--- config.mk ---
export PLATFORM = asap7
export DESIGN_NAME = sram_arbiter
export DESIGN_NICKNAME = d
export VERILOG_FILES = /design/src/rtl/sram_arb_pkg.sv /design/src/rtl/sram_arbiter.sv
export SDC_FILE = /design/constraint.sdc
export NUM_CORES = 1
export LEC_CHECK = 0
export BUFFER_PORTS_ARGS = -buffer_cell BUFx2_ASAP7_75t_R
export CAP_MARGIN = 20
export CORE_ASPECT_RATIO = 1.5
export CORE_MARGIN = 1
export CORE_UTILIZATION = 43
export CORNER = BC
export CTS_CLUSTER_DIAMETER = 20
export CTS_CLUSTER_SIZE = 20
export DETAILED_ROUTE_END_ITERATION = 6
export PLACE_DENSITY = 0.78
export SETUP_SLACK_MARGIN = 15.0
export SLEW_MARGIN = 20
export SYNTH_ARGS = -nofsm -noshare
export SYNTH_HDL_FRONTEND = slang
export SYNTH_SLANG_ARGS = --single-unit
--- constraint.sdc ---
# times in ps, capacitances in fF
create_clock -name clk50M -period 435 [get_ports clk50M]
set_clock_uncertainty 10 [all_clocks]
set_input_delay 87 -clock clk50M [delete_from_list [all_inputs] [get_ports clk50M]]
set_output_delay 87 -clock clk50M [all_outputs]
set_load 10 [all_outputs]
--- src/rtl/sram_arb_pkg.sv ---
// Shared types and constants for the display/host SRAM arbiter.
package sram_arb_pkg;

  localparam int unsigned ADDR_W_DEF = 18;
  localparam int unsigned DATA_W_DEF = 16;

  localparam int unsigned BE_UB = 1;
  localparam int unsigned BE_LB = 0;

  typedef enum logic [2:0] {
    IDLE  = 3'd0,
    DRD_A = 3'd1,
    DRD_C = 3'd2,
    HRD_A = 3'd3,
    HRD_C = 3'd4,
    WR_S  = 3'd5,
    WR_P  = 3'd6,
    WR_H  = 3'd7
  } arb_state_t;

endpackage

--- src/rtl/sram_arbiter.sv ---
// Arbitrates a latency-critical display reader and a host read/write port
// onto one asynchronous SRAM; every SRAM pin is driven from a register.
module sram_arbiter
  import sram_arb_pkg::*;
#(
  parameter int unsigned ADDR_W = ADDR_W_DEF,
  parameter int unsigned DATA_W = DATA_W_DEF
) (
  input  logic              clk50M,
  input  logic              n_reset,
  input  logic              disp_req,
  input  logic [ADDR_W-1:0] disp_addr,
  output logic [DATA_W-1:0] disp_rdata,
  output logic              disp_valid,
  output logic              disp_overrun,
  input  logic              host_req,
  input  logic              host_we,
  input  logic [ADDR_W-1:0] host_addr,
  input  logic [DATA_W-1:0] host_wdata,
  input  logic [1:0]        host_be,
  output logic [DATA_W-1:0] host_rdata,
  output logic              host_ack,
  output logic [ADDR_W-1:0] sram_addr,
  input  logic [DATA_W-1:0] sram_dq_in,
  output logic [DATA_W-1:0] sram_dq_out,
  output logic              sram_dq_oe,
  output logic              sram_ce_n,
  output logic              sram_oe_n,
  output logic              sram_we_n,
  output logic              sram_ub_n,
  output logic              sram_lb_n
);

  arb_state_t        r_state;
  logic              r_disp_pend;
  logic [ADDR_W-1:0] r_disp_addr;
  logic              r_overrun;
  logic              r_disp_valid;
  logic [DATA_W-1:0] r_disp_rdata;
  logic              r_host_ack;
  logic [DATA_W-1:0] r_host_rdata;
  logic [ADDR_W-1:0] r_sram_addr;
  logic [DATA_W-1:0] r_dq_out;
  logic              r_dq_oe;
  logic              r_ce_n;
  logic              r_oe_n;
  logic              r_we_n;
  logic              r_ub_n;
  logic              r_lb_n;

  logic              w_arb_pt;
  logic              w_host_ok;
  logic              w_go_disp;
  logic              w_go_hrd;
  logic              w_go_wr;
  logic [ADDR_W-1:0] w_disp_sel;

  // The host request finishing in HRD_C/WR_H is still high until its ack,
  // so the host is only eligible from IDLE or after a display read.
  assign w_arb_pt   = (r_state == IDLE) || (r_state == DRD_C) ||
                      (r_state == HRD_C) || (r_state == WR_H);
  assign w_host_ok  = (r_state == IDLE) || (r_state == DRD_C);
  assign w_go_disp  = w_arb_pt && (r_disp_pend || disp_req);
  assign w_go_hrd   = w_arb_pt && !w_go_disp && w_host_ok && host_req && !host_we;
  assign w_go_wr    = w_arb_pt && !w_go_disp && w_host_ok && host_req && host_we;
  assign w_disp_sel = r_disp_pend ? r_disp_addr : disp_addr;

  always_ff @(posedge clk50M) begin
    if (!n_reset) begin
      r_state      <= IDLE;
      r_disp_pend  <= 1'b0;
      r_disp_addr  <= '0;
      r_overrun    <= 1'b0;
      r_disp_valid <= 1'b0;
      r_disp_rdata <= '0;
      r_host_ack   <= 1'b0;
      r_host_rdata <= '0;
      r_sram_addr  <= '0;
      r_dq_out     <= '0;
      r_dq_oe      <= 1'b0;
      r_ce_n       <= 1'b1;
      r_oe_n       <= 1'b1;
      r_we_n       <= 1'b1;
      r_ub_n       <= 1'b1;
      r_lb_n       <= 1'b1;
    end else begin
      r_disp_valid <= 1'b0;
      r_host_ack   <= 1'b0;

      // Pending display request: consumed on grant, re-armed by a same-cycle request.
      if (w_go_disp) begin
        if (r_disp_pend) begin
          r_disp_pend <= disp_req;
          if (disp_req) r_disp_addr <= disp_addr;
        end
      end else if (disp_req) begin
        if (r_disp_pend) begin
          r_overrun <= 1'b1;
        end else begin
          r_disp_pend <= 1'b1;
          r_disp_addr <= disp_addr;
        end
      end

      case (r_state)
        DRD_C: begin
          r_disp_rdata <= sram_dq_in;
          r_disp_valid <= 1'b1;
        end
        HRD_C: begin
          r_host_rdata <= sram_dq_in;
          r_host_ack   <= 1'b1;
        end
        WR_H:    r_host_ack <= 1'b1;
        default: ;
      endcase

      if (w_go_disp) begin
        r_state     <= DRD_A;
        r_sram_addr <= w_disp_sel;
        r_dq_oe     <= 1'b0;
        r_ce_n      <= 1'b0;
        r_oe_n      <= 1'b0;
        r_we_n      <= 1'b1;
        r_ub_n      <= 1'b0;
        r_lb_n      <= 1'b0;
      end else if (w_go_hrd) begin
        r_state     <= HRD_A;
        r_sram_addr <= host_addr;
        r_dq_oe     <= 1'b0;
        r_ce_n      <= 1'b0;
        r_oe_n      <= 1'b0;
        r_we_n      <= 1'b1;
        r_ub_n      <= 1'b0;
        r_lb_n      <= 1'b0;
      end else if (w_go_wr) begin
        r_state     <= WR_S;
        r_sram_addr <= host_addr;
        r_dq_out    <= host_wdata;
        r_dq_oe     <= 1'b1;
        r_ce_n      <= 1'b0;
        r_oe_n      <= 1'b1;
        r_we_n      <= 1'b1;
        r_ub_n      <= ~host_be[BE_UB];
        r_lb_n      <= ~host_be[BE_LB];
      end else if (w_arb_pt) begin
        r_state <= IDLE;
        r_dq_oe <= 1'b0;
        r_ce_n  <= 1'b1;
        r_oe_n  <= 1'b1;
        r_we_n  <= 1'b1;
        r_ub_n  <= 1'b1;
        r_lb_n  <= 1'b1;
      end else begin
        case (r_state)
          DRD_A: r_state <= DRD_C;
          HRD_A: r_state <= HRD_C;
          WR_S: begin
            r_state <= WR_P;
            r_we_n  <= 1'b0;
          end
          WR_P: begin
            r_state <= WR_H;
            r_we_n  <= 1'b1;
          end
          default: r_state <= IDLE;
        endcase
      end
    end
  end

  assign disp_rdata   = r_disp_rdata;
  assign disp_valid   = r_disp_valid;
  assign disp_overrun = r_overrun;
  assign host_rdata   = r_host_rdata;
  assign host_ack     = r_host_ack;
  assign sram_addr    = r_sram_addr;
  assign sram_dq_out  = r_dq_out;
  assign sram_dq_oe   = r_dq_oe;
  assign sram_ce_n    = r_ce_n;
  assign sram_oe_n    = r_oe_n;
  assign sram_we_n    = r_we_n;
  assign sram_ub_n    = r_ub_n;
  assign sram_lb_n    = r_lb_n;

endmodule

--- asap7_excerpts/config.mk ---
# From asap7/config.mk (excerpt)
# The design's config.mk overrides what is set with ?=.
export DONT_USE_CELLS          = *x1p*_ASAP7* *xp*_ASAP7*
export DONT_USE_CELLS          += SDF* ICG*
export PLACE_DENSITY ?= 0.60
export MIN_ROUTING_LAYER       ?= M2
export MIN_CLK_ROUTING_LAYER   ?= M4
export MAX_ROUTING_LAYER       ?= M7
--- asap7_excerpts/tech.lef ---
# From asap7/lef/asap7_tech_1x_201209.lef (excerpt)
LAYER M2
  TYPE ROUTING ;
  DIRECTION HORIZONTAL ;
  WIDTH 0.018 ;
  PITCH 0.045 0.036 ;
END M2
LAYER M3
  TYPE ROUTING ;
  DIRECTION VERTICAL ;
  PITCH 0.036 ;
  WIDTH 0.018 ;
END M3
LAYER M4
  TYPE ROUTING ;
  DIRECTION HORIZONTAL ;
  PITCH 0.048 ;
  WIDTH 0.024 ;
END M4
LAYER M5
  TYPE ROUTING ;
  DIRECTION VERTICAL ;
  PITCH 0.048 ;
  WIDTH 0.024 ;
END M5
LAYER M6
  TYPE ROUTING ;
  DIRECTION HORIZONTAL ;
  PITCH 0.064 ;
  WIDTH 0.032 ;
END M6
LAYER M7
  TYPE ROUTING ;
  DIRECTION VERTICAL ;
  PITCH 0.064 ;
  WIDTH 0.032 ;
  TYPE ROUTING ;
  DIRECTION VERTICAL ;
END M7
# From asap7/lef/asap7sc7p5t_28_R_1x_220121a.lef (excerpt)
SITE asap7sc7p5t
  CLASS CORE ;
  SIZE 0.054 BY 0.270 ;
END asap7sc7p5t
--- asap7_excerpts/setRC.tcl ---
# From asap7/setRC.tcl (excerpt)
# Resistance in kohm and capacitance in fF, per um of wire. Final timing uses extracted values instead.
set_layer_rc -layer M2 -resistance 4.62311E-02 -capacitance 1.84542E-01
set_layer_rc -layer M3 -resistance 3.63251E-02 -capacitance 1.53955E-01
set_layer_rc -layer M4 -resistance 2.03083E-02 -capacitance 1.89434E-01
set_layer_rc -layer M5 -resistance 1.93005E-02 -capacitance 1.71593E-01
set_layer_rc -layer M6 -resistance 1.18619E-02 -capacitance 1.76146E-01
set_layer_rc -layer M7 -resistance 1.25311E-02 -capacitance 1.47030E-01
set_wire_rc -signal -resistance 3.23151E-02 -capacitance 1.73323E-01
set_wire_rc -clock -resistance 5.13971E-02 -capacitance 1.44549E-01
--- asap7_excerpts/cells.lib ---
/* Excerpt of the cell library that the flow read, with its values unchanged. Cells: for some kinds
   of gate, the type with the most total area after synthesis of run 1. It also covers part of the
   worst setup path after layout of run 1. Delay tables are given for some arcs of that path. Where
   several tables fit an arc's edges, the slowest sets its delay; tables that set no delay on this
   path are left out. All files have the units and conditions of the first. Everything else is left
   out. */
/* asap7/lib/NLDM/asap7sc7p5t_INVBUF_RVT_FF_nldm_220122.lib.gz */
library (asap7sc7p5t_INVBUF_RVT_FF_nldm_211120) {
  delay_model : table_lookup;
  capacitive_load_unit (1,ff);
  leakage_power_unit : "1pW";
  time_unit : "1ps";
  voltage_unit : "1V";
  input_threshold_pct_fall : 50;
  input_threshold_pct_rise : 50;
  nom_temperature : 0;
  nom_voltage : 0.77;
  output_threshold_pct_fall : 50;
  output_threshold_pct_rise : 50;
  slew_lower_threshold_pct_fall : 10;
  slew_lower_threshold_pct_rise : 10;
  slew_upper_threshold_pct_fall : 90;
  slew_upper_threshold_pct_rise : 90;
  operating_conditions (PVT_0P77V_0C) {
    process : 1;
    temperature : 0;
    voltage : 0.77;
  }
  lu_table_template (delay_template_7x7_x1) {
    variable_1 : input_net_transition;
    variable_2 : total_output_net_capacitance;
  }
  cell (INVx1_ASAP7_75t_R) {
    area : 0.04374;
    leakage_power () {
      value : 32.6162;
    }
    pin (Y) {
      direction : output;
      function : "!A";
      max_capacitance : 46.08;
      timing () {
        related_pin : "A";
        timing_sense : negative_unate;
        timing_type : combinational;
        cell_fall (delay_template_7x7_x1) {
          index_1 ("5, 10, 20, 40, 80, 160, 320");
          index_2 ("0.72, 1.44, 2.88, 5.76, 11.52, 23.04, 46.08");
          values ( \
            "4.69356, 6.37879, 9.72935, 16.3992, 29.7051, 56.2699, 109.458", \
            "5.91043, 7.93671, 11.3697, 17.9746, 31.2557, 57.8164, 110.967", \
            "7.4414, 10.1602, 14.3589, 21.2492, 34.4354, 61.0358, 114.182", \
            "9.35102, 13.0167, 18.6943, 27.2499, 40.9069, 67.4718, 120.526", \
            "11.6061, 16.525, 24.021, 35.6269, 53.035, 80.1167, 133.667", \
            "14.0438, 20.6049, 30.6629, 45.8437, 69.4384, 104.651, 159.314", \
            "15.9662, 24.7547, 38.2493, 58.9832, 90.5531, 137.12, 207.424" \
          );
        }
      }
    }
    pin (A) {
      direction : input;
      capacitance : 0.683716;
    }
  }
}
/* asap7/lib/NLDM/asap7sc7p5t_OA_RVT_FF_nldm_211120.lib.gz */
library (asap7sc7p5t_OA_RVT_FF_nldm_211120) {
  lu_table_template (delay_template_7x7_x1) {
    variable_1 : input_net_transition;
    variable_2 : total_output_net_capacitance;
  }
  cell (OA211x2_ASAP7_75t_R) {
    area : 0.11664;
    pin (Y) {
      direction : output;
      function : "(A1 * B * C) + (A2 * B * C)";
      max_capacitance : 92.16;
      timing () {
        related_pin : "B";
        timing_sense : positive_unate;
        timing_type : combinational;
        when : "(A1 * !A2 * C)";
        cell_rise (delay_template_7x7_x1) {
          index_1 ("5, 10, 20, 40, 80, 160, 320");
          index_2 ("1.44, 2.88, 5.76, 11.52, 23.04, 46.08, 92.16");
          values ( \
            "19.9853, 22.859, 27.6357, 35.9594, 51.4934, 81.8854, 142.439", \
            "21.0047, 23.8775, 28.6563, 36.9866, 52.5196, 82.9174, 143.468", \
            "23.1398, 26.0131, 30.7879, 39.1017, 54.6335, 85.0333, 145.587", \
            "26.4805, 29.3783, 34.2161, 42.6223, 58.17, 88.5883, 149.136", \
            "31.1731, 34.1676, 39.0616, 47.5133, 63.1819, 93.7542, 154.264", \
            "36.3598, 39.571, 44.6272, 53.0895, 68.7343, 99.3143, 159.993", \
            "40.5788, 44.1709, 49.7275, 58.5501, 74.2858, 104.497, 165.414" \
          );
        }
      }
    }
    pin (A1) {
      direction : input;
      capacitance : 0.541166;
    }
    pin (A2) {
      direction : input;
      capacitance : 0.570419;
    }
    pin (B) {
      direction : input;
      capacitance : 0.437017;
    }
    pin (C) {
      direction : input;
      capacitance : 0.447261;
    }
  }
  cell (OA21x2_ASAP7_75t_R) {
    area : 0.10206;
    leakage_power () {
      value : 118.393;
    }
    pin (Y) {
      direction : output;
      function : "(A1 * B) + (A2 * B)";
      max_capacitance : 92.16;
    }
    pin (A1) {
      direction : input;
      capacitance : 0.618357;
    }
    pin (A2) {
      direction : input;
      capacitance : 0.64849;
    }
    pin (B) {
      direction : input;
      capacitance : 0.636321;
    }
  }
}
/* asap7/lib/NLDM/asap7sc7p5t_SIMPLE_RVT_FF_nldm_211120.lib.gz */
library (asap7sc7p5t_SIMPLE_RVT_FF_nldm_250407) {
  lu_table_template (delay_template_7x7) {
    variable_1 : input_net_transition;
    variable_2 : total_output_net_capacitance;
  }
  cell (NAND2x1_ASAP7_75t_R) {
    area : 0.08748;
    cell_leakage_power : 73.0228;
    leakage_power () {
      value : 73.0228;
    }
    pin (Y) {
      direction : output;
      function : "(!A) + (!B)";
      max_capacitance : 46.08;
      timing () {
        related_pin : "B";
        timing_sense : negative_unate;
        timing_type : combinational;
        cell_rise (delay_template_7x7) {
          index_1 ("5, 10, 20, 40, 80, 160, 320");
          index_2 ("0.72, 1.44, 2.88, 5.76, 11.52, 23.04, 46.08");
          values ( \
            "6.22961, 8.31209, 12.2772, 19.9626, 35.14, 65.3641, 125.764", \
            "7.80387, 9.91639, 13.8902, 21.6295, 36.8554, 67.1283, 127.512", \
            "10.0462, 12.84, 17.2648, 25.0184, 40.2995, 70.6058, 131.058", \
            "13.3297, 16.99, 22.7989, 31.8865, 47.2529, 77.6117, 138.115", \
            "18.2496, 23.0692, 30.6842, 42.7136, 61.0688, 91.7357, 152.261", \
            "25.8527, 32.0535, 42.1948, 58.0262, 82.2779, 119.461, 180.477", \
            "38.1517, 46.3585, 59.5284, 80.5217, 112.785, 161.697, 236.168" \
          );
        }
      }
    }
    pin (A) {
      direction : input;
      capacitance : 1.07898;
    }
    pin (B) {
      direction : input;
      capacitance : 1.08055;
    }
  }
}
/* asap7/lib/NLDM/asap7sc7p5t_SEQ_RVT_FF_nldm_220123.lib */
library (asap7sc7p5t_SEQ_RVT_FF_nldm_220123) {
  cell (DFFHQNx1_ASAP7_75t_R) {
    area : 0.2916;
    leakage_power () {
      value : 150.698;
    }
    pin (QN) {
      direction : output;
      function : "IQN";
      max_capacitance : 46.08;
    }
    pin (CLK) {
      direction : input;
      capacitance : 0.52201;
    }
    pin (D) {
      direction : input;
      capacitance : 0.62135;
    }
    ff (IQN,IQNN) {
      clocked_on : "CLK";
      next_state : "!D";
    }
  }
}
---- The excerpt's cells in the synthesized netlist of run 1 ----
cells by type
  cell type         count  area (µm²)
  DFFHQNx1          97     28.285
  OA21x2            69     7.042
  OA211x2           52     6.065
  INVx1             83     3.630
  NAND2x1           39     3.412
  other types (23)  173    18.327
  all cells         513    66.762

---- Slew, load and delay along the final worst setup path of run 1 ----
Extracted parasitics: loads include the wires, and delays are computed at the effective capacitance, not at the whole load.
start of the path
  kind .................................... register -> register
  clock arrival at the launching flip-flop .. 47.7 ps
arc by arc
  cell type  timing arc  edges       wire delay to the input (ps)  input transition (ps)  fanout  load (fF)  arc delay (ps)
  DFFHQNx1   CLK->QN     rise->rise  0.0                           22.4                   5       4.23       51.2
  INVx1      A->Y        rise->fall  0.2                           34.6                   22      17.35      49.2
  OR3x1      B->Y        fall->fall  0.8                           97.1                   32      30.95      98.1
  NAND2x1    B->Y        fall->rise  17.9                          180.2                  1       0.78       27.9
  OA211x2    B->Y        rise->rise  0.1                           30.5                   1       0.87       23.8
end of the path
  arrival time ............................ 317.0 ps
  data required time ...................... 466.5 ps
  slack ................................... 149.6 ps

==> summary.json, run 1 <==
{
  "rr_startpoint": {"value": "r_state[1]"},
  "cts.repair.resized": {"value": 0},
  "syn_area_per_cell": {"value": 0.1301, "unit": "um^2"},
  "p_leak": {"value": 48.16, "unit": "nW"},
  "worst_setup_path_end_kind": {"value": "flip-flop"},
  "clk_root_buffer_cell": {"value": "BUFx4_ASAP7_75t_R"},
  "worst_pin_slew": {"value": 208.2, "unit": "ps"},
  "preCtsSetupSlack": {"value": 147.0, "unit": "ps"},
  "floorplan.die.height": {"value": 17.26, "unit": "um"},
  "clkSinkCount": {"value": 97},
  "synth_sequential_area_ratio": {"value": 42.37, "unit": "%"},
  "area_taken_by_multi_input_logic_gates": {"value": 30.28, "unit": "um^2"},
  "grt_first_pass_wirelength": {"value": 2356, "unit": "um"},
  "chipWidth": {"value": 12.17, "unit": "um"},
  "placement_rows": {"value": 56},
  "wire_per_inst": {"value": 1.937, "unit": "um"},
  "synth_area_leaders": {"value": "DFFHQNx1_ASAP7_75t_R (42%), OA21x2_ASAP7_75t_R (11%), OA211x2_ASAP7_75t_R (9.1%), INVx1_ASAP7_75t_R (5.4%), NAND2x1_ASAP7_75t_R (5.1%)"},
  "cellPowerDensity": {"value": 10830, "unit": "nW/um^2"},
  "post-synth-top-area-cell": {"value": "DFFHQNx1_ASAP7_75t_R"},
  "post_synth_num_cell_types": {"value": 28},
  "mappedNetlistNets": {"value": 588},
  "critical-path-top-delay-family": {"value": "simple AND/OR/NAND/NOR gates"},
  "post_drt_via_cell_ratio": {"value": 6.667},
  "critical_path.max_fanout": {"value": 32},
  "post-synth-top-area-fraction": {"value": 42.37, "unit": "%"},
  "worst_r2r_endpoint": {"value": "host_rdata[11]"},
  "unrepaired_setup_endpoints_after_global_routing": {"value": "no"},
  "holdBufCountCts": {"value": 0},
  "wl_m2": {"value": 506, "unit": "um"},
  "fin_crit_sh": {"value": 65.62, "unit": "%"},
  "slowest_cell_on_the_critical_path": {"value": "OR3x1_ASAP7_75t_R"},
  "clk-insertion-delay-late": {"value": 48, "unit": "ps"},
  "place.port_buffers": {"value": 149},
  "die_area": {"value": 210.1, "unit": "um^2"},
  "max_stage_delay": {"value": 98, "unit": "ps"},
  "grt.total_usage": {"value": 8.401, "unit": "%"},
  "hold_viol_final": {"value": 0},
  "globalplace.congestion": {"value": 0.5250},
  "critical_path_arrival": {"value": 317, "unit": "ps"},
  "placed_cells": {"value": 732},
  "setup.worst_path.start_class": {"value": "flip-flop"},
  "post_route_cells_drive_above_1_share": {"value": 46.77, "unit": "%"},
  "startpoint": {"value": "r_state[1]"},
  "crit_buf_inv": {"value": 1},
  "cp.depth": {"value": 4},
  "grt_max_degree": {"value": 53},
  "cts_tree": {"value": "built"},
  "combined_flip_flop_and_latch_cell_area": {"value": 28.29, "unit": "um^2"},
  "num_vias": {"value": 4980},
  "layout_overhead_on_the_synthesized_area": {"value": 19.02, "unit": "%"},
  "register_to_register_setup_slack": {"value": 150, "unit": "ps"},
  "num-fill-cells": {"value": 805},
  "synthesis.area": {"value": 66.76, "unit": "um^2"},
  "finalMaxSlewViolations": {"value": 0},
  "cts-root-to-sink-buffers": {"value": 2},
  "coreArea": {"value": 152.7, "unit": "um^2"},
  "boundaryPins": {"value": 150},
  "diodes": {"value": 0},
  "cts_buffers": {"value": 9},
  "cp.required": {"value": 467, "unit": "ps"},
  "hpwl": {"value": 1065, "unit": "um"},
  "synthesis.yosys.warnings": {"value": 1},
  "worst_hold_path_type": {"value": "reg -> reg"},
  "cts-htree-levels": {"value": 3},
  "grt_remaining_overflow": {"value": 0},
  "max-vdd-ir-drop": {"value": 4.204, "unit": "mV"},
  "timing.setup.critical_path_class": {"value": "reg -> reg"},
  "critical_path.cell_chain": {"value": "INVx1 -> OR3x1 -> NAND2x1 -> OA211x2"},
  "ant_nets": {"value": 0},
  "start_util": {"value": 43.73, "unit": "%"},
  "run_status": {"value": "finished clean"},
  "fin_cells": {"value": 747},
  "drt_drc_violations_left": {"value": 0},
  "worst_slew_margin_rel": {"value": 34.93, "unit": "%"},
  "path_clk_slew": {"value": 22, "unit": "ps"},
  "design.final.nets": {"value": 706},
  "finalWorstSetupSlack": {"value": 149.6, "unit": "ps"},
  "final_core_util": {"value": 52.04, "unit": "%"},
  "synth-seq-cells": {"value": 97},
  "dr_wl_m4": {"value": 136, "unit": "um"},
  "max_freq": {"value": 3.503, "unit": "GHz"},
  "drv_cap": {"value": 0},
  "vias_in_the_first_global_route": {"value": 5065},
  "cp-endpoint": {"value": "host_rdata[11]"},
  "period_needed": {"value": 285.4, "unit": "ps"},
  "m3_wirelength": {"value": 733, "unit": "um"},
  "length_of_the_first_detailed_routing_pass_in_iterations": {"value": 4},
  "synthesized_netlist_cell_count": {"value": 513},
  "setup_total_neg_slack": {"value": 0, "unit": "ps"},
  "post-cts-setup-buffers": {"value": 0},
  "drtIter0Drc": {"value": 99},
  "wirelength": {"value": 1447, "unit": "um"},
  "report.final.setup_viol": {"value": 0},
  "worstRegToRegCells": {"value": 4}
}
-- where the power goes --
part | total, mW | switching [mW] | internal [mW]
combinational | 0.214 | 0.132 | 0.0819
clock | 0.266 | 0.120 | 0.146
sequential | 0.381 | 0.0134 | 0.368
-- metal layers --
layer  up-vias  part of all wire [%]  GRT usage, %
M5           0                   4.9         3.093
M2        2622                    35         16.74
M7           -                     0             0
M4          90                   9.4         3.156
M1        1978                     -             -
M3         290                    51         17.92
M6           0                     0             0
-- Yosys cell counts --
cell type             count
OR3x1_ASAP7_75t_R         2
NOR2x1_ASAP7_75t_R       20
INVx1_ASAP7_75t_R        83
BUFx2_ASAP7_75t_R        27
AO21x1_ASAP7_75t_R       38
MAJx2_ASAP7_75t_R         1
OR4x1_ASAP7_75t_R         1
AO221x1_ASAP7_75t_R       7
AND3x1_ASAP7_75t_R        5
BUFx4f_ASAP7_75t_R        1
AOI211x1_ASAP7_75t_R      1
BUFx12f_ASAP7_75t_R       2
OA211x2_ASAP7_75t_R      52
AND2x2_ASAP7_75t_R        3
XOR2x2_ASAP7_75t_R        1
AND4x1_ASAP7_75t_R        3
OR5x1_ASAP7_75t_R         1
BUFx6f_ASAP7_75t_R        8
OR3x2_ASAP7_75t_R         1
NOR3x1_ASAP7_75t_R       19
DFFHQNx1_ASAP7_75t_R     97
AO32x1_ASAP7_75t_R       15
OR2x2_ASAP7_75t_R         1
OAI21x1_ASAP7_75t_R       4
BUFx3_ASAP7_75t_R         9
NAND2x1_ASAP7_75t_R      39
OA21x2_ASAP7_75t_R       69
AND5x1_ASAP7_75t_R        3
-- worst register-to-register path: cells and delay by family, from the launching register on --
kind                   cells  stage delay (ps)
buffers and inverters      1               49
AND/OR/NAND/NOR            2              145
AO/OA/AOI/OAI              1               24
flip-flops                 1               51
-- how the worst min path moves through the flow --
stage	from	to	slack [ps]	cells past startpoint
after floorplan	sram_dq_oe	sram_dq_oe	35	2
after global placement	disp_overrun	disp_overrun	37	2
after detailed placement	disp_overrun	disp_overrun	37	2
after CTS	disp_overrun	disp_overrun	37	2
after global routing	sram_dq_oe	sram_dq_oe	38	2
final	sram_dq_oe	sram_dq_oe	37	2
-- registers in the layout, indices dropped and copies added (netlist names), 3 cells and up --
name,count
host_rdata,16
sram_addr,18
r_disp_addr,18
r_state,3
disp_rdata,16
sram_dq_out,16
-- stage by stage --
stage / hold WS [ps] / instance area [um^2] / total power, mW
2_1_floorplan: 35.31 / 66.76 / 0.5706
3_3_place_gp: 36.61 / 76.76 / 0.6061
3_5_place_dp: 36.57 / 76.76 / 0.6088
4_1_cts: 37.26 / 79.46 / 0.8648
5_1_grt: 38.23 / 79.46 / 0.8813
6_report: 37.10 / 79.46 / 0.8610
-- logic make-up after synthesis --
family	Yosys count	synth area share, %
flops	97	42.37
fa+ha+maj	1	0.1965
buf+inv	130	12.27
compound gates	186	29.72
xor+xnor	1	0.2402
simple gates	98	15.20
-- cells in the final DEF (no fill, tap or decap), drive strengths merged, types with 4 or more instances in the layout --
master and instances:
AO32 15, OA21 69, NOR2 20, AND3 5, OAI21 4, NOR3 19, INV 85, BUF 166
AO21 38, AO221 7, NAND2 39, OA211 52, DFFHQN 97
-- area by class of cell --
type	count	share of cell area (%)
clock inverter	3	0.5872
multi-input combinational	286	38.11
inverter	83	4.569
clock buffer	12	2.807
tap	112	4.110
sequential	97	35.60
timing repair buffer	154	14.22
Power figures use the tool's default switching activity.
==> run 2, diff against run 1 <==
PLACE_DENSITY = 0.8   (was 0.78)
clock period = 240 ps   (was 435 ps; I/O delays follow)
==> run 2 against run 1 <==
Critical path depth increased by 2. Die area unchanged. Combinational power rose by 85%. Clock power increased by 49%. Hold slack worse by 31 ps. Sequential power grew 81%. Total power is 72% higher. Non-clock buffer count increased by 11. Count of clock-buffer cells in the layout did not move. Sequential cell count unchanged. Critical path type unchanged.
==> summary.json, run 2 (synthesis results as in run 1) <==
{
  "placement_rows": {"value": 56},
  "holdBufCountCts": {"value": 0},
  "unrepaired_setup_endpoints_after_global_routing": {"value": "no"},
  "die_area": {"value": 210.1, "unit": "um^2"},
  "post_drt_via_cell_ratio": {"value": 6.727},
  "clkSinkCount": {"value": 97},
  "chipWidth": {"value": 12.17, "unit": "um"},
  "cts.repair.resized": {"value": 0},
  "length_of_the_first_detailed_routing_pass_in_iterations": {"value": 4},
  "crit_top_cell": {"value": "BUFx3_ASAP7_75t_R"},
  "cellPowerDensity": {"value": 18530, "unit": "nW/um^2"},
  "worst_hold_path_type": {"value": "in -> reg"},
  "critical_path.max_fanout": {"value": 20},
  "clk-insertion-delay-late": {"value": 49, "unit": "ps"},
  "fin_crit_sh": {"value": 87.19, "unit": "%"},
  "critical_path_arrival": {"value": 241, "unit": "ps"},
  "grt.total_usage": {"value": 8.325, "unit": "%"},
  "wirelength": {"value": 1445, "unit": "um"},
  "ant_nets": {"value": 0},
  "drv_cap": {"value": 0},
  "hpwl": {"value": 1117, "unit": "um"},
  "place.port_buffers": {"value": 149},
  "grt_max_degree": {"value": 40},
  "cts_buffers": {"value": 9},
  "critical-path-top-delay-family": {"value": "flip-flops"},
  "hold_viol_final": {"value": 0},
  "num-fill-cells": {"value": 782},
  "most_common_cell_after_layout_fill_and_taps_aside": {"value": "BUFx2_ASAP7_75t_R"},
  "start_util": {"value": 43.73, "unit": "%"},
  "max_freq": {"value": 4.779, "unit": "GHz"},
  "boundaryPins": {"value": 150},
  "diodes": {"value": 0},
  "worst_pin_slew": {"value": 83.57, "unit": "ps"},
  "clk_root_buffer_cell": {"value": "BUFx4_ASAP7_75t_R"},
  "placement.cell_area": {"value": 78.02, "unit": "um^2"},
  "drtIter0Drc": {"value": 85},
  "layout_overhead_on_the_synthesized_area": {"value": 19.76, "unit": "%"},
  "max-vdd-ir-drop": {"value": 7.810, "unit": "mV"},
  "drt_drc_violations_left": {"value": 0},
  "wire_per_inst": {"value": 1.904, "unit": "um"},
  "post-cts-setup-buffers": {"value": 0},
  "setup.worst_path.start_class": {"value": "flip-flop"},
  "cts_tree": {"value": "built"},
  "timing.setup.critical_path_class": {"value": "reg -> reg"},
  "run_status": {"value": "finished clean"},
  "period_needed": {"value": 209.2, "unit": "ps"},
  "critical_path.cell_chain": {"value": "BUFx3 -> AND2x2 -> AND4x1 -> BUFx3 -> AO32x1 -> OA21x2"},
  "post_route_cells_drive_above_1_share": {"value": 47.76, "unit": "%"},
  "crit_buf_inv": {"value": 2},
  "cts-htree-levels": {"value": 3},
  "preCtsSetupSlack": {"value": 32.39, "unit": "ps"},
  "grt_remaining_overflow": {"value": 0},
  "finalMaxSlewViolations": {"value": 0},
  "area_taken_by_multi_input_logic_gates": {"value": 30.28, "unit": "um^2"},
  "top_library_cells_by_usage_in_the_layout_fill_and_taps_aside": {"value": "BUFx2_ASAP7_75t_R (150), DFFHQNx1_ASAP7_75t_R (97), INVx1_ASAP7_75t_R (83)"},
  "combined_flip_flop_and_latch_cell_area": {"value": 28.29, "unit": "um^2"},
  "coreArea": {"value": 152.7, "unit": "um^2"},
  "final_cell_area": {"value": 79.96, "unit": "um^2"},
  "vias_in_the_first_global_route": {"value": 4975},
  "max_stage_delay": {"value": 52, "unit": "ps"},
  "globalplace.congestion": {"value": 0.5451},
  "path_clk_slew": {"value": 23, "unit": "ps"},
  "final_core_util": {"value": 52.37, "unit": "%"},
  "finalWorstSetupSlack": {"value": 30.75, "unit": "ps"},
  "cp.required": {"value": 271, "unit": "ps"},
  "p_leak": {"value": 49.07, "unit": "nW"},
  "floorplan.die.height": {"value": 17.26, "unit": "um"},
  "slowest_cell_on_the_critical_path": {"value": "DFFHQNx1_ASAP7_75t_R"},
  "design.final.nets": {"value": 717},
  "report.final.setup_viol": {"value": 0},
  "worst_setup_path_end_kind": {"value": "flip-flop"},
  "worst_slew_margin_rel": {"value": 73.88, "unit": "%"},
  "cts-root-to-sink-buffers": {"value": 2},
  "setup_total_neg_slack": {"value": 0, "unit": "ps"},
  "num_vias": {"value": 5106},
  "grt_first_pass_wirelength": {"value": 2307, "unit": "um"}
}
-- run 2: cell type report --
class / instances / share of cell area, %
multi-input combinational: 286 / 37.87
sequential: 97 / 35.38
timing repair buffer: 165 / 15.70
inverter: 83 / 4.540
tap: 112 / 4.085
clock buffer: 12 / 1.933
clock inverter: 4 / 0.4923
-- run 2: path summary, 6_finish.rpt --
| path | cells past startpoint | slack [ps] | to | from |
|---|---|---|---|---|
| max | 6 | 31 | sram_addr[13] | r_state[2] |
| min | 2 | 6 | sram_dq_out[5] | host_wdata[5] |
| max reg2reg | 6 | 31 | sram_addr[13] | r_state[2] |
| min reg2reg | 2 | 37 | sram_dq_oe | sram_dq_oe |
-- run 2: report_power, final --
part	internal, mW	total (mW)	switching, mW
combinational	0.153	0.395	0.242
sequential	0.666	0.690	0.0240
clock	0.174	0.397	0.223
total	0.993	1.48	0.488
-- run 2: stage by stage --
| step | hold slack (ps) | power [mW] | std cells |
|---|---|---|---|
| finish | 5.884 | 1.482 | 759 |
| global route | 3.300 | 1.517 | 759 |
| CTS | 5.205 | 1.485 | 759 |
| detailed placement | 36.80 | 1.110 | 743 |
| global placement | 37.01 | 1.104 | 743 |
| floorplan | 35.31 | 1.034 | 513 |
-- run 2: worst reg2reg max path: stages (launching register included) --
cell                  delay [ps]
DFFHQNx1_ASAP7_75t_R          52
BUFx3_ASAP7_75t_R             24
AND2x2_ASAP7_75t_R            21
AND4x1_ASAP7_75t_R            24
BUFx3_ASAP7_75t_R             26
AO32x1_ASAP7_75t_R            29
OA21x2_ASAP7_75t_R            16
-- run 2: per-layer routing --
metal | track usage, % | up-vias | wire length (um)
M1 | - | 2001 | -
M2 | 16.39 | 2676 | 496
M3 | 17.79 | 335 | 715
M4 | 2.853 | 94 | 146
M5 | 3.494 | 0 | 86
M6 | 0 | 0 | 0
M7 | 0 | - | 0
==> run 3, diff against run 2 <==
GPL_TIMING_DRIVEN = 0   (was not set)
==> run 3 against run 2 <==
Wire length up 8.3%. Total power down 0.26%. Sequential cell count unchanged. Largest cell class unchanged. Via count up 1.6%. Clock power down 5.8%. Combinational power up 5.3%. Critical path type unchanged. Critical path depth unchanged. Sequential power about the same. Hold slack worse by 0.71 ps. Global-route usage up 0.69 points. Non-clock buffer count up 31. Cell area up 4.2%.
==> summary.json, run 3 (synthesis results as in run 1) <==
{
  "run_status": {"value": "finished clean"},
  "critical_path.max_fanout": {"value": 10},
  "cp.required": {"value": 273, "unit": "ps"},
  "worst_hold_path_type": {"value": "in -> reg"},
  "cts-htree-levels": {"value": 3},
  "power_switching_share": {"value": 35.43, "unit": "%"},
  "clk_root_buffer_cell": {"value": "BUFx4_ASAP7_75t_R"},
  "finalWorstSetupSlack": {"value": 44.18, "unit": "ps"},
  "post_drt_via_cell_ratio": {"value": 6.565},
  "worstRegToRegCells": {"value": 6},
  "sequentialPowerShare": {"value": 46.5, "unit": "%"},
  "boundaryPins": {"value": 150},
  "unrepaired_setup_endpoints_after_global_routing": {"value": "no"},
  "drtIter0Drc": {"value": 127},
  "fin_crit_sh": {"value": 81.59, "unit": "%"},
  "start_util": {"value": 43.73, "unit": "%"},
  "top_library_cells_by_usage_in_the_layout_fill_and_taps_aside": {"value": "BUFx2_ASAP7_75t_R (176), DFFHQNx1_ASAP7_75t_R (97), INVx1_ASAP7_75t_R (83)"},
  "cts_buffers": {"value": 9},
  "wirelength": {"value": 1565, "unit": "um"},
  "min-delay-start": {"value": "host_wdata[3]"},
  "setup_total_neg_slack": {"value": 0, "unit": "ps"},
  "setup.worst_path.start_class": {"value": "flip-flop"},
  "worst_r2r_endpoint": {"value": "disp_rdata[13]"},
  "worst_pin_slew": {"value": 44.01, "unit": "ps"},
  "cts.repair.resized": {"value": 0},
  "cellPowerDensity": {"value": 17740, "unit": "nW/um^2"},
  "diodes": {"value": 0},
  "clkSinkCount": {"value": 97},
  "layout_overhead_on_the_synthesized_area": {"value": 24.76, "unit": "%"},
  "grt.total_usage": {"value": 9.016, "unit": "%"},
  "register_to_register_setup_slack": {"value": 44, "unit": "ps"},
  "most_common_cell_after_layout_fill_and_taps_aside": {"value": "BUFx2_ASAP7_75t_R"},
  "finalMaxSlewViolations": {"value": 0},
  "p_leak": {"value": 51.78, "unit": "nW"},
  "period_needed": {"value": 195.8, "unit": "ps"},
  "design.final.nets": {"value": 748},
  "holdBufCountCts": {"value": 0},
  "chipWidth": {"value": 12.17, "unit": "um"},
  "slowest_cell_on_the_critical_path": {"value": "DFFHQNx1_ASAP7_75t_R"},
  "die_area": {"value": 210.1, "unit": "um^2"},
  "grt_max_degree": {"value": 20},
  "globalplace.congestion": {"value": 0.5372},
  "drv_cap": {"value": 0},
  "length_of_the_first_detailed_routing_pass_in_iterations": {"value": 4},
  "placement_rows": {"value": 56},
  "power_report.internal_total": {"value": 954.2, "unit": "uW"},
  "hpwl": {"value": 1246, "unit": "um"},
  "wire_per_inst": {"value": 1.981, "unit": "um"},
  "preCtsSetupSlack": {"value": 26.51, "unit": "ps"},
  "drt_drc_violations_left": {"value": 0},
  "place.port_buffers": {"value": 149},
  "max-vdd-ir-drop": {"value": 5.246, "unit": "mV"},
  "vias_in_the_first_global_route": {"value": 5170},
  "critical_path.cell_chain": {"value": "BUFx6f -> AND2x2 -> BUFx3 -> NAND2x1 -> BUFx2 -> OA211x2"},
  "timing.setup.critical_path_class": {"value": "reg -> reg"},
  "share_of_total_power_in_the_clock_network": {"value": 25.3, "unit": "%"},
  "max_freq": {"value": 5.107, "unit": "GHz"},
  "grt_first_pass_wirelength": {"value": 2474, "unit": "um"},
  "ant_nets": {"value": 0},
  "grt_remaining_overflow": {"value": 0},
  "max_stage_delay": {"value": 40, "unit": "ps"},
  "whs_endpoint": {"value": "sram_dq_out[3]"},
  "rr_startpoint": {"value": "r_state[2]"},
  "cts_tree": {"value": "built"},
  "final_core_util": {"value": 54.56, "unit": "%"},
  "path_clk_slew": {"value": 24, "unit": "ps"},
  "power_frac_comb": {"value": 28.1, "unit": "%"},
  "report.final.setup_viol": {"value": 0},
  "coreArea": {"value": 152.7, "unit": "um^2"},
  "final_cell_area": {"value": 83.30, "unit": "um^2"},
  "post_route_cells_drive_above_1_share": {"value": 50.15, "unit": "%"},
  "floorplan.die.height": {"value": 17.26, "unit": "um"},
  "post-cts-setup-buffers": {"value": 0},
  "hold_depth": {"value": 2},
  "critical_path_arrival": {"value": 229, "unit": "ps"},
  "worst_slew_margin_rel": {"value": 86.25, "unit": "%"},
  "num-fill-cells": {"value": 805},
  "cts-root-to-sink-buffers": {"value": 2},
  "num_vias": {"value": 5186},
  "worst_setup_path_end_kind": {"value": "flip-flop"},
  "hold_viol_final": {"value": 0},
  "clk-insertion-delay-late": {"value": 50, "unit": "ps"},
  "placement.cell_area": {"value": 80.89, "unit": "um^2"},
  "total_switching_power": {"value": 523.6, "unit": "uW"}
}
## run 3: worst max path at each step
stage / from / end / slack, ps / cells after the start
finish: r_state[2] / disp_rdata[13] / 44 / 6
global route: r_state[2] / disp_rdata[13] / 38 / 6
CTS: r_state[2] / disp_rdata[12] / 43 / 6
detailed placement: disp_req / sram_addr[11] / 27 / 7
global placement: disp_req / sram_addr[12] / 29 / 7
floorplan: host_we / sram_dq_out[10] / 54 / 6
## run 3: critical path: cells and delay by family (launching register included)
family	cells	cell delay [ps]
buf+inv	3	68
simple gates	2	43
flops	1	40
compound gates	1	23
## run 3: area by class of cell
cell class                 count  area (um^2)  area share [%]
multi-input combinational    286        30.28           36.36
sequential                    97        28.29           33.96
timing repair buffer         149        10.86           13.04
buffer                        47        4.564           5.479
inverter                      83        3.630           4.358
tap                          112        3.266           3.921
clock inverter                 7        1.487           1.785
clock buffer                   9       0.9185           1.103
## run 3: layer usage
layer | GRT usage [%] | up-vias | routed length (um)
M1 | - | 2063 | -
M2 | 18.31 | 2686 | 542
M3 | 19.24 | 344 | 785
M4 | 2.608 | 93 | 145
M5 | 3.704 | 0 | 92
M6 | 0 | 0 | 0
M7 | 0 | - | 0
## run 3: per-stage QoR
stage          instances  hold slack [ps]  total power [mW]
2_1_floorplan        513            35.31             1.034
3_3_place_gp         774            36.65             1.125
3_5_place_dp         774            36.45             1.128
4_1_cts              790            3.770             1.484
5_1_grt              790            1.454             1.516
6_report             790            5.175             1.478
## run 3: power by group through the flow
stage	Combinational (mW)	Clock, mW	Sequential [mW]
CTS	0.417	0.379	0.688
finish	0.416	0.374	0.688
detailed placement	0.416	0	0.713
global route	0.430	0.396	0.690
floorplan	0.324	0	0.711
global placement	0.413	0	0.712
